**src/rtl/fa_sat_counter.sv**
```systemverilog
// Saturating up-counter with synchronous clear.
//   clk, rst_n : clock, asynchronous active-low reset
//   clr        : return to zero (wins over inc)
//   inc        : add one unless already at MAX
//   cnt        : current count
module fa_sat_counter #(
    parameter int          W   = 8,
    parameter int unsigned MAX = 255
) (
    input  logic         clk,
    input  logic         rst_n,
    input  logic         clr,
    input  logic         inc,
    output logic [W-1:0] cnt
);

    localparam logic [W-1:0] MAX_V = W'(MAX);

    logic [W-1:0] cnt_reg;

    always_ff @(posedge clk or negedge rst_n) begin
        if (!rst_n) begin
            cnt_reg <= '0;
        end else if (clr) begin
            cnt_reg <= '0;
        end else if (inc && (cnt_reg != MAX_V)) begin
            cnt_reg <= cnt_reg + 1'b1;
        end
    end

    assign cnt = cnt_reg;

endmodule

```
**config.mk**
```make
export PLATFORM = asap7
export DESIGN_NAME = fa_sat_counter
export DESIGN_NICKNAME = d
export VERILOG_FILES = /design/src/rtl/fa_sat_counter.sv
export SDC_FILE = /design/constraint.sdc
export NUM_CORES = 1
export LEC_CHECK = 0
export ABC_AREA = 1
export BUFFER_PORTS_ARGS = -buffer_cell BUFx2_ASAP7_75t_R
export CAP_MARGIN = 40
export CORE_AREA = 1 1 5.1 5.3
export CORNER = TC
export CTS_BUF_LIST = BUFx2_ASAP7_75t_R BUFx4_ASAP7_75t_R BUFx8_ASAP7_75t_R
export DETAILED_ROUTE_END_ITERATION = 8
export DIE_AREA = 0 0 6.1 6.3
export GPL_ROUTABILITY_DRIVEN = 0
export PLACE_DENSITY_LB_ADDON = 0.12
export SYNTH_ARGS = -nofsm -noshare
export SYNTH_HDL_FRONTEND = slang
export SYNTH_SLANG_ARGS = --single-unit
```
**constraint.sdc**
```tcl
# times in ps, capacitances in fF
create_clock -name clk -period 247 [get_ports clk]
set_input_delay 0 -clock clk [delete_from_list [all_inputs] [get_ports clk]]
set_output_delay 0 -clock clk [all_outputs]
set_load 3 [all_outputs]
```
Yosys cells after proc, flatten, opt, wreduce, memory -nomap -nowiden:

Cells that the tools add are included.

* $add $sub $neg: 1
* $mul: 0
* divide/modulo/power cells: 0
* magnitude comparators: 0
* equal/unequal tests: 1
* shift operators: 0
* muxes and demuxes: 2
* bitwise gates (word level): 0
* reductions and logical operators: 2

Operators with widths (count)
* 8-bit two-way mux: 2
* 8-bit by 1-bit adder with 8-bit output (second input constant): 1
* 8-bit != test (second input constant): 1
* 2-bit nonzero test: 1
* 1-bit logical AND: 1

* register bits: 8
* latch bits: 0
* bits in writable memories: 0
* ROM bits: 0
* bits of input ports: 4
* output and inout port bits: 8
* word-level logic and storage cells: 7
* memories: 0

Longest topological paths before layout:

Gate-level depths: netlist of the first run.

* depth in word-level cells: 4
* mapped depth: 6
* gate-level depth less buffers: 6

Worst setup path after synthesis of the first run:

Ideal clock, no wire load.

* path type: register to register
* from: register cnt_reg[4], in the netlist cnt[4]
* to: register cnt_reg[0], in the netlist cnt[0]
* library setup time: 21.5 ps
* arrival time: 188.4 ps
* data required time: 225.5 ps
* path slack: 37.2 ps
* stages on the path, launching flop included: 6
* buffers on the path: 0
* period minus slack after synthesis: 209.8 ps
* path through: DFFASRHQNx1 NOR2x2 NAND2x2 OAI21x1 XOR2x1 NOR2x2

* word-level cells in the longest chain between the ends: 3

Ends and longest elaborated chain
* start: declaration: RTL line 19 `logic [W-1:0] cnt_reg;`
* start signal: assignment: RTL line 27 `cnt_reg <= cnt_reg + 1'b1;`
* 8-bit != test: RTL line 26 `end else if (inc && (cnt_reg != MAX_V)) begin`
* 1-bit logical AND: RTL line 26
* 2-bit nonzero test (no source line)

Every way passes these cells.
A chain may end at the register's enable or synchronous reset.

Final worst setup path of the first run:

Same ends and word-level chain as after synthesis.

==> summary.md, run 1 <==
| Metric | Value |
|---|---|
| Outcome | `finished, final reports clean` |
| Flop2flop setup slack | `around 30 ps` |
| Cell Area, Synth | `roughly 8.5 um2` |
| P_sw | `0.02544 mW` |
| Buffers on Ports | `11` |
| Int Pwr | `between 0.04 and 0.05 mW` |
| Period minus WS final | `roughly 220 ps` |
| Most common cell after layout, fill and taps aside | `BUFx2` |
| Switching Share | `37.13%` |
| Placement Cell Area | `between 10 and 15 um2` |
| Yosys cell types | `20` |
| CTS tree | `done` |
| DR WL/cell | `roughly 1.1 um` |
| Row cnt | `15` |
| Share of post-route cells with drive strength above 1 | `between 30 and 40%` |
| Final hold vios | `0` |
| Leak pwr | `6.965 nW` |
| Crit path kind | `reg2reg` |
| Total die area | `about 38 um2` |
| Leading cell types in the layout, fill and taps excluded | `18 x BUFx2, 12 x INVx1, 8 x DFFASRHQNx1, 8 x TIEHIx1, 7 x NOR2x1` |
| CP startpoint kind | `flop` |
| CTS buffer count | `3` |
| Synth warn | `1` |
| Vias in the first global route | `around 560` |
| FMAX | `~4600 MHz` |
| Unrepaired setup endpoints after global routing | `false` |
| Clock sink count | `8` |
| Largest register FFs | `8` |
| Final instance area | `10.91 um2` |
| Max-slew headroom | `just over 80%` |
| Setup_tns | `0 ps` |
| First-pass GRT wire length | `228 um` |
| # IOs | `12` |
| Hold Path Class | `in2reg` |
| Die X | `about 6 um` |
| Maxcap violations | `0` |
| H-tree depth | `1` |
| Drt pass-1 iters | `2` |
| Pins Over Slew Limit | `0` |
| Core area | `16.40 um2` |
| Part of the cycle the worst path needs | `~90%` |
| Starting Density | `between 50% and 60%` |
| CTS clk-pin slew, worst paths | `about 16 ps` |
| Fillers | `between 100 and 150` |
| Die height | `between 6 and 7 um` |
| Avg Cell Area, Syn | `0.1349 um2` |
| Peak VDD IR | `around 1.6 mV` |
| Seq cells post-synth | `8` |
| Crit path required time | `269 ps` |
| Via-per-instance ratio | `around 4.9` |
| Worst-Margin Slew | `about 60 ps` |
| Flop pwr share | `39.2%` |
| DRC | `0` |
| Clk buf depth | `2` |
| Area Growth Syn to Fin | `28.30%` |
| Pwr dens | `~6300 nW/um2` |
| Cells after Synth | `63` |
| Clock Latency Late Sink | `~38 ps` |
| Hpwl dp | `108.5 um` |
| CP Max Fanout | `4` |
| Largest net degree at the start of global routing | `9` |
| Clock share of power | `between 30% and 40%` |
| Via count | `slightly below 600` |
| Ant diodes | `0` |
| Register area share after synthesis | `a little over a third` |
| GR Overflow Total | `0` |
| CTS root buffer | `BUFx2` |
| Setup violators final | `0` |
| Wirelength, routed | `133 um` |
| Hold Path Depth | `3` |
| Reg2Reg Depth | `5` |
| Crit end category | `flop` |
| WP data arrival | `~240 ps` |
| Cts repair resizes | `0` |
| Gr usage total | `between 4 and 5%` |
| 1st-iter DRT viols | `11` |
| Combinational group share of total power | `about a quarter` |
| Total power | `approximately 0.07 mW` |
| Skew final | `~1.9 ps` |
| Layout net count | `just over 90` |
| Routed Antenna Nets | `0` |
## repair_timing
action                                 in CTS  in global routing
endpoints found under the hold margin      12                  0
hold buffers                                4                  0
setup buffers                               0                  0
## cell type report
cell class	instances	area (um2)	area share [%]
multi-input combinational	40	4.753	43.58
sequential	8	3.033	27.81
timing repair buffer	15	1.094	10.03
tap	30	0.8748	8.021
inverter	13	0.5832	5.348
tie	8	0.3499	3.209
clock buffer	3	0.2187	2.005
## synthesized netlist by cell type
cell | instances | area [um2]
INVx1 | 12 | 0.5249
DFFASRHQNx1 | 8 | 3.033
NOR2x1 | 7 | 0.6124
OAI21x1 | 6 | 0.6998
AOI21x1 | 5 | 0.5832
NAND2x1 | 4 | 0.3499
NOR2x2 | 3 | 0.4374
AND3x1 | 2 | 0.1750
AOI211x1 | 2 | 0.3499
NAND2x2 | 2 | 0.2916
NAND3x1 | 2 | 0.3208
OA21x2 | 2 | 0.2041
AND2x2 | 1 | 0.08748
AND2x4 | 1 | 0.1458
AO31x2 | 1 | 0.2333
BUFx3 | 1 | 0.08748
INVx2 | 1 | 0.05832
OR3x1 | 1 | 0.08748
TIEHIx1 | 1 | 0.04374
XOR2x1 | 1 | 0.1750
## power by group through the flow
stage               sequential [mW]  clock [mW]  combinational (mW)
CTS                          0.0269      0.0257              0.0164
detailed placement           0.0274           0              0.0153
finish                       0.0269      0.0255              0.0162
global placement             0.0274           0              0.0152
floorplan                    0.0273           0              0.0116
global route                 0.0270      0.0272              0.0171
## critical path, stage by stage, from the launching register on
cell	delay, ps
DFFASRHQNx1	79
NOR2x2	31
NAND2x2	23
OAI21x1	22
XOR2x1	33
NOR2x2	11
## cells by family after synthesis
kind of cell / Yosys count / share of synthesized area [%]
xor+xnor: 1 / 2.058
simple gates: 23 / 29.50
other cells: 1 / 0.5146
flops: 8 / 35.68
compound gates: 16 / 24.36
buf+inv: 14 / 7.890
## metrics by stage
| step | worst slack, ps | hold slack, ps | std cells | util (%) |
|---|---|---|---|---|
| after floorplan | 37.15 | -21.16 | 70 | - |
| after CTS | 29.91 | 1.758 | 117 | 66.49 |
| after detailed placement | 29.95 | 0.9386 | 110 | 63.38 |
| final | 30.23 | 1.550 | 117 | 66.49 |
| after global routing | 23.80 | 1.441 | 117 | 66.49 |
| after global placement | 33.98 | 0.5871 | 110 | 63.38 |
## per-layer routing
metal	vias to the layer above	routed length, um	GRT usage, %
M1	236	-	-
M2	305	51	10.17
M3	30	63	8.706
M4	8	13	2.523
M5	0	5	2.829
M6	0	0	0
M7	-	0	0
## final timing paths
path                                      end                from
max                        cnt[0]$_DFFE_PN0P_  cnt[4]$_DFFE_PN0P_
min                        cnt[7]$_DFFE_PN0P_                 clr
max reg2reg                cnt[0]$_DFFE_PN0P_  cnt[4]$_DFFE_PN0P_
min reg2reg                cnt[7]$_DFFE_PN0P_  cnt[7]$_DFFE_PN0P_
max in group asynchronous  cnt[5]$_DFFE_PN0P_               rst_n
min in group asynchronous  cnt[1]$_DFFE_PN0P_               rst_n
No activity file was read; power rests on OpenSTA's default activity.
==> run 2, diff against run 1 <==
Settings changed: PLACE_DENSITY_LB_ADDON 0.12 to 0.08.
==> run 2 against run 1 <==
Effect of this change: global-route usage up 0.076 points; largest power group unchanged; power down 0.69%; hold slack better by 0.23 ps; combinational power about the same; critical path type unchanged; count of clock-buffer cells in the layout unchanged; fmax up 0.25%; via count down 2.2%; clock power down 2%; cell count unchanged.
==> summary.md, run 2 (synthesis results as in run 1) <==
| Metric | Value |
|---|---|
| Outcome | `finished, final reports clean` |
| First-pass GRT wire length | `235 um (+3.1%)` |
| CTS clk-pin slew, worst paths | `15 ps (about the same)` |
| Reg2Reg Depth | `5 (unchanged)` |
| Most used cell along the critical path | `NOR2x2` |
| Setup violators final | `0 (unchanged)` |
| FMAX | `4625 MHz (+0.25%)` |
| Cts repair resizes | `0 (unchanged)` |
| Wirelength, routed | `129 um (-3.0%)` |
| Critical Path Stages | `5 (unchanged)` |
| Crit end category | `flop` |
| Clk buf depth | `2 (unchanged)` |
| Unrepaired setup endpoints after global routing | `false` |
| Max-slew headroom | `81.57% (+0.32 points)` |
| Clock share of power | `36.9% (-0.3 points)` |
| Clock Latency Late Sink | `37 ps (about the same)` |
| 1st-iter DRT viols | `5 (-6)` |
| Maxcap violations | `0 (unchanged)` |
| Via-per-instance ratio | `4.838 (-2.2%)` |
| Peak per-stage delay on the critical path | `78 ps (about the same)` |
| Leading cell types in the layout, fill and taps excluded | `18 x BUFx2, 12 x INVx1, 8 x DFFASRHQNx1, 8 x TIEHIx1, 7 x NOR2x1` |
| Largest register FFs | `8 (unchanged)` |
| WP buf/inv | `0 (unchanged)` |
| Peak VDD IR | `1.657 mV (+5.3%)` |
| Flop pwr share | `39.5% (+0.3 points)` |
| Pwr dens | `6238 nW/um2 (-0.69%)` |
| Skew final | `1.970 ps (+0.02268 ps)` |
| Crit path kind | `reg2reg` |
| Via count | `566 (-2.2%)` |
| CP max-delay cell | `DFFASRHQNx1` |
| CTS tree | `done` |
| CTS buffer count | `3 (unchanged)` |
| Worst setup margin | `30.78 ps (+0.5512 ps)` |
| Routed Antenna Nets | `0 (unchanged)` |
| # IOs | `12 (unchanged)` |
| Leak pwr | `6.965 nW (unchanged)` |
| Pins Over Slew Limit | `0 (unchanged)` |
| Family with the most delay on the worst path | `flip-flops` |
| WP data arrival | `236 ps (-2 ps)` |
| CTS root buffer | `BUFx2` |
| Setup WS pre-CTS | `30.41 ps (+0.4642 ps)` |
| Row cnt | `15 (unchanged)` |
| Gr usage total | `4.955% (+0.076 points)` |
| CP startpoint kind | `flop` |
| Drt pass-1 iters | `2 (unchanged)` |
| DRC | `0 (unchanged)` |
| Starting Density | `51.82% (unchanged)` |
| Combinational group share of total power | `23.7% (about the same)` |
| Die height | `6.300 um (unchanged)` |
| Fillers | `105 (-1.9%)` |
| Post-CTS Hold Fix Bufs | `4 (unchanged)` |
| M3 wire len | `60 um (-4.8%)` |
| Setup_tns | `0 ps (unchanged)` |
| Hpwl dp | `108.7 um (+0.18%)` |
| Worst r2r src | `cnt[4]$_DFFE_PN0P_` |
| M2 Routed Length | `51 um (unchanged)` |
| P_sw | `0.02497 mW (-1.8%)` |
| Hold Path Class | `in2reg` |
| Flop2flop setup slack | `31 ps (about the same)` |
| Worst-Margin Slew | `58.97 ps (-1.038 ps)` |
| Crit-path cells | `NOR2x2 > NAND2x2 > OAI21x1 > XOR2x1 > NOR2x2` |
| Int Pwr | `0.04306 mW (about the same)` |
| Total die area | `38.43 um2 (unchanged)` |
| Crit path required time | `267 ps (-2 ps)` |
| Buffers on Ports | `11 (unchanged)` |
| Ant diodes | `0 (unchanged)` |
| GR Overflow Total | `0 (unchanged)` |
| Setup Buffers After CTS | `0 (unchanged)` |
| DR WL/cell | `1.103 um (-3.0%)` |
| Switching Share | `36.71% (-0.43 points)` |
| Period minus WS final | `216.2 ps (-0.5512 ps)` |
| Clock sink count | `8 (unchanged)` |
| Share of post-route cells with drive strength above 1 | `33.33% (unchanged)` |
| Worst setup startpoint | `cnt[4]$_DFFE_PN0P_` |
| M4 Routed Length | `11 um (-15%)` |
| Worst r2r dst | `cnt[0]$_DFFE_PN0P_` |
| H-tree depth | `1 (unchanged)` |
| Part of the cycle the worst path needs | `87.54% (-0.22 points)` |
| Area of the multi-input gates | `4.753 um2 (unchanged)` |
| Core area | `16.40 um2 (unchanged)` |
| Layout net count | `93 (unchanged)` |
| Area Growth Syn to Fin | `28.30% (unchanged)` |
| Most common cell after layout, fill and taps aside | `BUFx2` |
| Final hold vios | `0 (unchanged)` |
| Largest net degree at the start of global routing | `9 (unchanged)` |
| Register area | `3.033 um2 (unchanged)` |
| CP Max Fanout | `4 (unchanged)` |
| Setup crit end | `cnt[0]$_DFFE_PN0P_` |
| Vias in the first global route | `577 (+3.8%)` |
| Die X | `6.100 um (unchanged)` |
run 2: cell counts in the layout (fill, tap and decap cells not counted):
Identical to the previous run, type by type.
run 2: power by group through the flow:
stage                     registers [mW]  logic (mW)  clock network, mW
final                             0.0269      0.0161             0.0251
after detailed placement          0.0274      0.0153                  0
after floorplan                   0.0273      0.0116                  0
after global routing              0.0270      0.0171             0.0273
after global placement            0.0274      0.0153                  0
after CTS                         0.0269      0.0164             0.0258
run 2: stage by stage:
step	hold slack, ps	cells	util [%]	area, um2	power [mW]
after floorplan	-21.16	70	-	8.806	0.03888
after global placement	0.8397	110	63.38	10.40	0.04268
after detailed placement	0.7871	110	63.38	10.40	0.04274
after CTS	2.134	117	66.49	10.91	0.06902
after global routing	1.567	117	66.49	10.91	0.07147
final	1.783	117	66.49	10.91	0.06804
run 2: how the worst min path moves through the flow:
| stage | to | depth (start not counted) | startpoint | slack, ps |
|---|---|---|---|---|
| after floorplan | cnt[0]$_DFFE_PN0P_ | 0 | rst_n | -21 |
| after global placement | cnt[1]$_DFFE_PN0P_ | 1 | rst_n | 0.8 |
| after detailed placement | cnt[2]$_DFFE_PN0P_ | 1 | rst_n | 0.8 |
| after CTS | cnt[7]$_DFFE_PN0P_ | 3 | clr | 2 |
| after global routing | cnt[7]$_DFFE_PN0P_ | 3 | clr | 2 |
| final | cnt[7]$_DFFE_PN0P_ | 3 | clr | 2 |
run 2: area by class of cell:
class	instances	area share (%)
multi-input combinational	40	43.58
timing repair buffer	15	10.03
sequential	8	27.81
inverter	13	5.348
tie	8	3.209
clock buffer	3	2.005
tap	30	8.021
run 2: worst min-delay path, delay by kind of cell:
family                 cells  cell delay (ps)
AO/OA/AOI/OAI              1               12
buffers and inverters      2               40
run 2: per-layer routing:
metal  vias up  GRT usage (%)  part of all wire (%)
M1         236              -                     -
M2         301          10.67                    40
M3          19          8.381                    47
M4          10          2.523                   8.5
M5           0          3.156                   4.7
M6           0              0                     0
M7           -              0                     0
==> run 3, diff against run 2 <==
Settings changed: CORE_AREA 1 1 5.1 5.3 to unset, CORE_ASPECT_RATIO set to 1.1, CORE_MARGIN set to 2, CORE_UTILIZATION set to 30, DIE_AREA 0 0 6.1 6.3 to unset.
==> run 3 against run 2 <==
Effect of this change: via count rose by 2.5%; cell area is 3.5% higher; register-to-register slack about the same; first-iteration DRC count up 20%; setup slack about the same; clock power rose by 2%; hold slack worse by 0.33 ps; critical path depth stayed put; fmax about the same; count of clock-buffer cells in the layout unchanged; wire length up 29%; cell count grew 9.4%; largest cell class unchanged.
==> summary.md, run 3 (synthesis results as in run 1) <==
| Metric | Value |
|---|---|
| Leak pwr | `7.174 nW (+3.0%)` |
| FMAX | `4625 MHz (about the same)` |
| Pins Over Slew Limit | `0 (unchanged)` |
| Register area | `3.033 um2 (unchanged)` |
| Total die area | `86.97 um2 (+130%)` |
| Crit end category | `flop` |
| Hold Path Class | `in2reg` |
| Busiest grt layer | `M2` |
| Clock Latency Late Sink | `38 ps (about the same)` |
| M2 Routed Length | `69 um (+35%)` |
| Core area | `27.12 um2 (+65%)` |
| Maxcap violations | `0 (unchanged)` |
| Drt pass-1 iters | `2 (unchanged)` |
| Outcome | `finished, final reports clean` |
| GR Layer Usage M2 | `5.468% (-5.2 points)` |
| Die X | `9.075 um (+49%)` |
| Layout net count | `94 (+1.1%)` |
| Final Util | `41.61% (-25 points)` |
| Crit path required time | `268 ps (about the same)` |
| Clk buf depth | `2 (unchanged)` |
| # IOs | `12 (unchanged)` |
| Area of the multi-input gates | `4.753 um2 (unchanged)` |
| Vias in the first global route | `637 (+10%)` |
| CTS clk-pin slew, worst paths | `16 ps (about the same)` |
| GR Overflow Total | `0 (unchanged)` |
| Share of post-route cells with drive strength above 1 | `34.09% (+0.76 points)` |
| M4 usage | `1.302% (-1.2 points)` |
| Most common cell after layout, fill and taps aside | `BUFx2` |
| Part of the cycle the worst path needs | `87.54% (about the same)` |
| Row cnt | `20 (+5)` |
| DR WL/cell | `1.297 um (+18%)` |
| Setup_tns | `0 ps (unchanged)` |
| First-pass GRT wire length | `285 um (+21%)` |
| DRC | `0 (unchanged)` |
| Buffers on Ports | `11 (unchanged)` |
| Total power | `0.06897 mW (+1.4%)` |
| M3 GRT Util | `5.036% (-3.3 points)` |
| Largest net degree at the start of global routing | `9 (unchanged)` |
| CP startpoint kind | `flop` |
| 1st-iter DRT viols | `6 (+1)` |
| Hpwl dp | `136.6 um (+26%)` |
| M3 wire len | `78 um (+30%)` |
| Die height | `9.583 um (+52%)` |
| Via-per-instance ratio | `4.531 (-6.3%)` |
| Unrepaired setup endpoints after global routing | `false` |
| Crit path kind | `reg2reg` |
| Routed Antenna Nets | `0 (unchanged)` |
| Pwr dens | `6112 nW/um2 (-2.0%)` |
| Largest register FFs | `8 (unchanged)` |
| Max-slew headroom | `81.56% (about the same)` |
| Clock sink count | `8 (unchanged)` |
| Cts repair resizes | `0 (unchanged)` |
| Area Growth Syn to Fin | `32.76%` |
| CTS buffer count | `3 (unchanged)` |
| Peak VDD IR | `2.236 mV (+35%)` |
| Worst-Margin Slew | `59.01 ps (+0.03952 ps)` |
| Leading cell types in the layout, fill and taps excluded | `18 x BUFx2, 12 x INVx1, 8 x DFFASRHQNx1, 8 x TIEHIx1, 7 x NOR2x1` |
| Setup violators final | `0 (unchanged)` |
| CTS tree | `done` |
| CTS root buffer | `BUFx2` |
| Skew final | `2.215 ps (+0.2449 ps)` |
| M4 Routed Length | `10 um (-9.1%)` |
| WHS | `1.449 ps (-0.3344 ps)` |
| Wirelength, routed | `166 um (+29%)` |
| Period minus WS final | `216.2 ps (+0.003000 ps)` |
| H-tree depth | `1 (unchanged)` |
| Gr usage total | `2.694% (-2.3 points)` |
| Via count | `580 (+2.5%)` |
| Ant diodes | `0 (unchanged)` |
| Fillers | `155 (+48%)` |
| WP data arrival | `237 ps (about the same)` |
| Starting Density | `31.34% (-20 points)` |
| Final hold vios | `0 (unchanged)` |
| CP Max Fanout | `4 (unchanged)` |
[run 3: metal layers]
layer | vias up | part of all wire [%]
M7 | - | 0
M6 | 0 | 0
M5 | 0 | 4.2
M4 | 9 | 6.0
M3 | 19 | 47
M2 | 313 | 42
M1 | 239 | -
[run 3: path summary, 6_finish.rpt]
check | from | end | slack, ps | cells past startpoint
worst min-delay path | clr | cnt[7]$_DFFE_PN0P_ | 1 | 3
worst max-delay path | cnt[5]$_DFFE_PN0P_ | cnt[0]$_DFFE_PN0P_ | 31 | 5
min in group asynchronous | rst_n | cnt[1]$_DFFE_PN0P_ | 4 | 4
worst max register to register | cnt[5]$_DFFE_PN0P_ | cnt[0]$_DFFE_PN0P_ | 31 | 5
max in group asynchronous | rst_n | cnt[4]$_DFFE_PN0P_ | 228 | 4
worst min register to register | cnt[7]$_DFFE_PN0P_ | cnt[7]$_DFFE_PN0P_ | 64 | 1
[run 3: layout make-up]
cell class,instances,share of cell area (%)
sequential,8,26.87
tap,40,10.34
inverter,13,5.168
clock buffer,3,1.938
tie,8,3.101
timing repair buffer,16,10.47
multi-input combinational,40,42.12
[run 3: critical path, stage by stage (launching register included)]
cell and delay (ps):
DFFASRHQNx1 78, NOR2x2 29, NAND2x2 23, OAI21x1 23, XOR2x1 33, NOR2x2 11
[run 3: report_power, final]
part	switching, mW	internal (mW)
clock	0.0133	0.0124
sequential	0.00212	0.0248
combinational	0.0105	0.00587
total	0.0259	0.0431
[run 3: stage by stage]
stage,instance area [um2],instances,setup WS (ps)
detailed placement,10.77,121,30.86
global route,11.28,128,23.86
finish,11.28,128,30.78
floorplan,8.806,70,37.15
global placement,10.77,121,31.03
CTS,11.28,128,29.74
[run 3: timing repair]
action,4_1_cts,5_1_grt
setup buffers,0,0
hold buffers,4,0
endpoints found under the hold margin,12,0
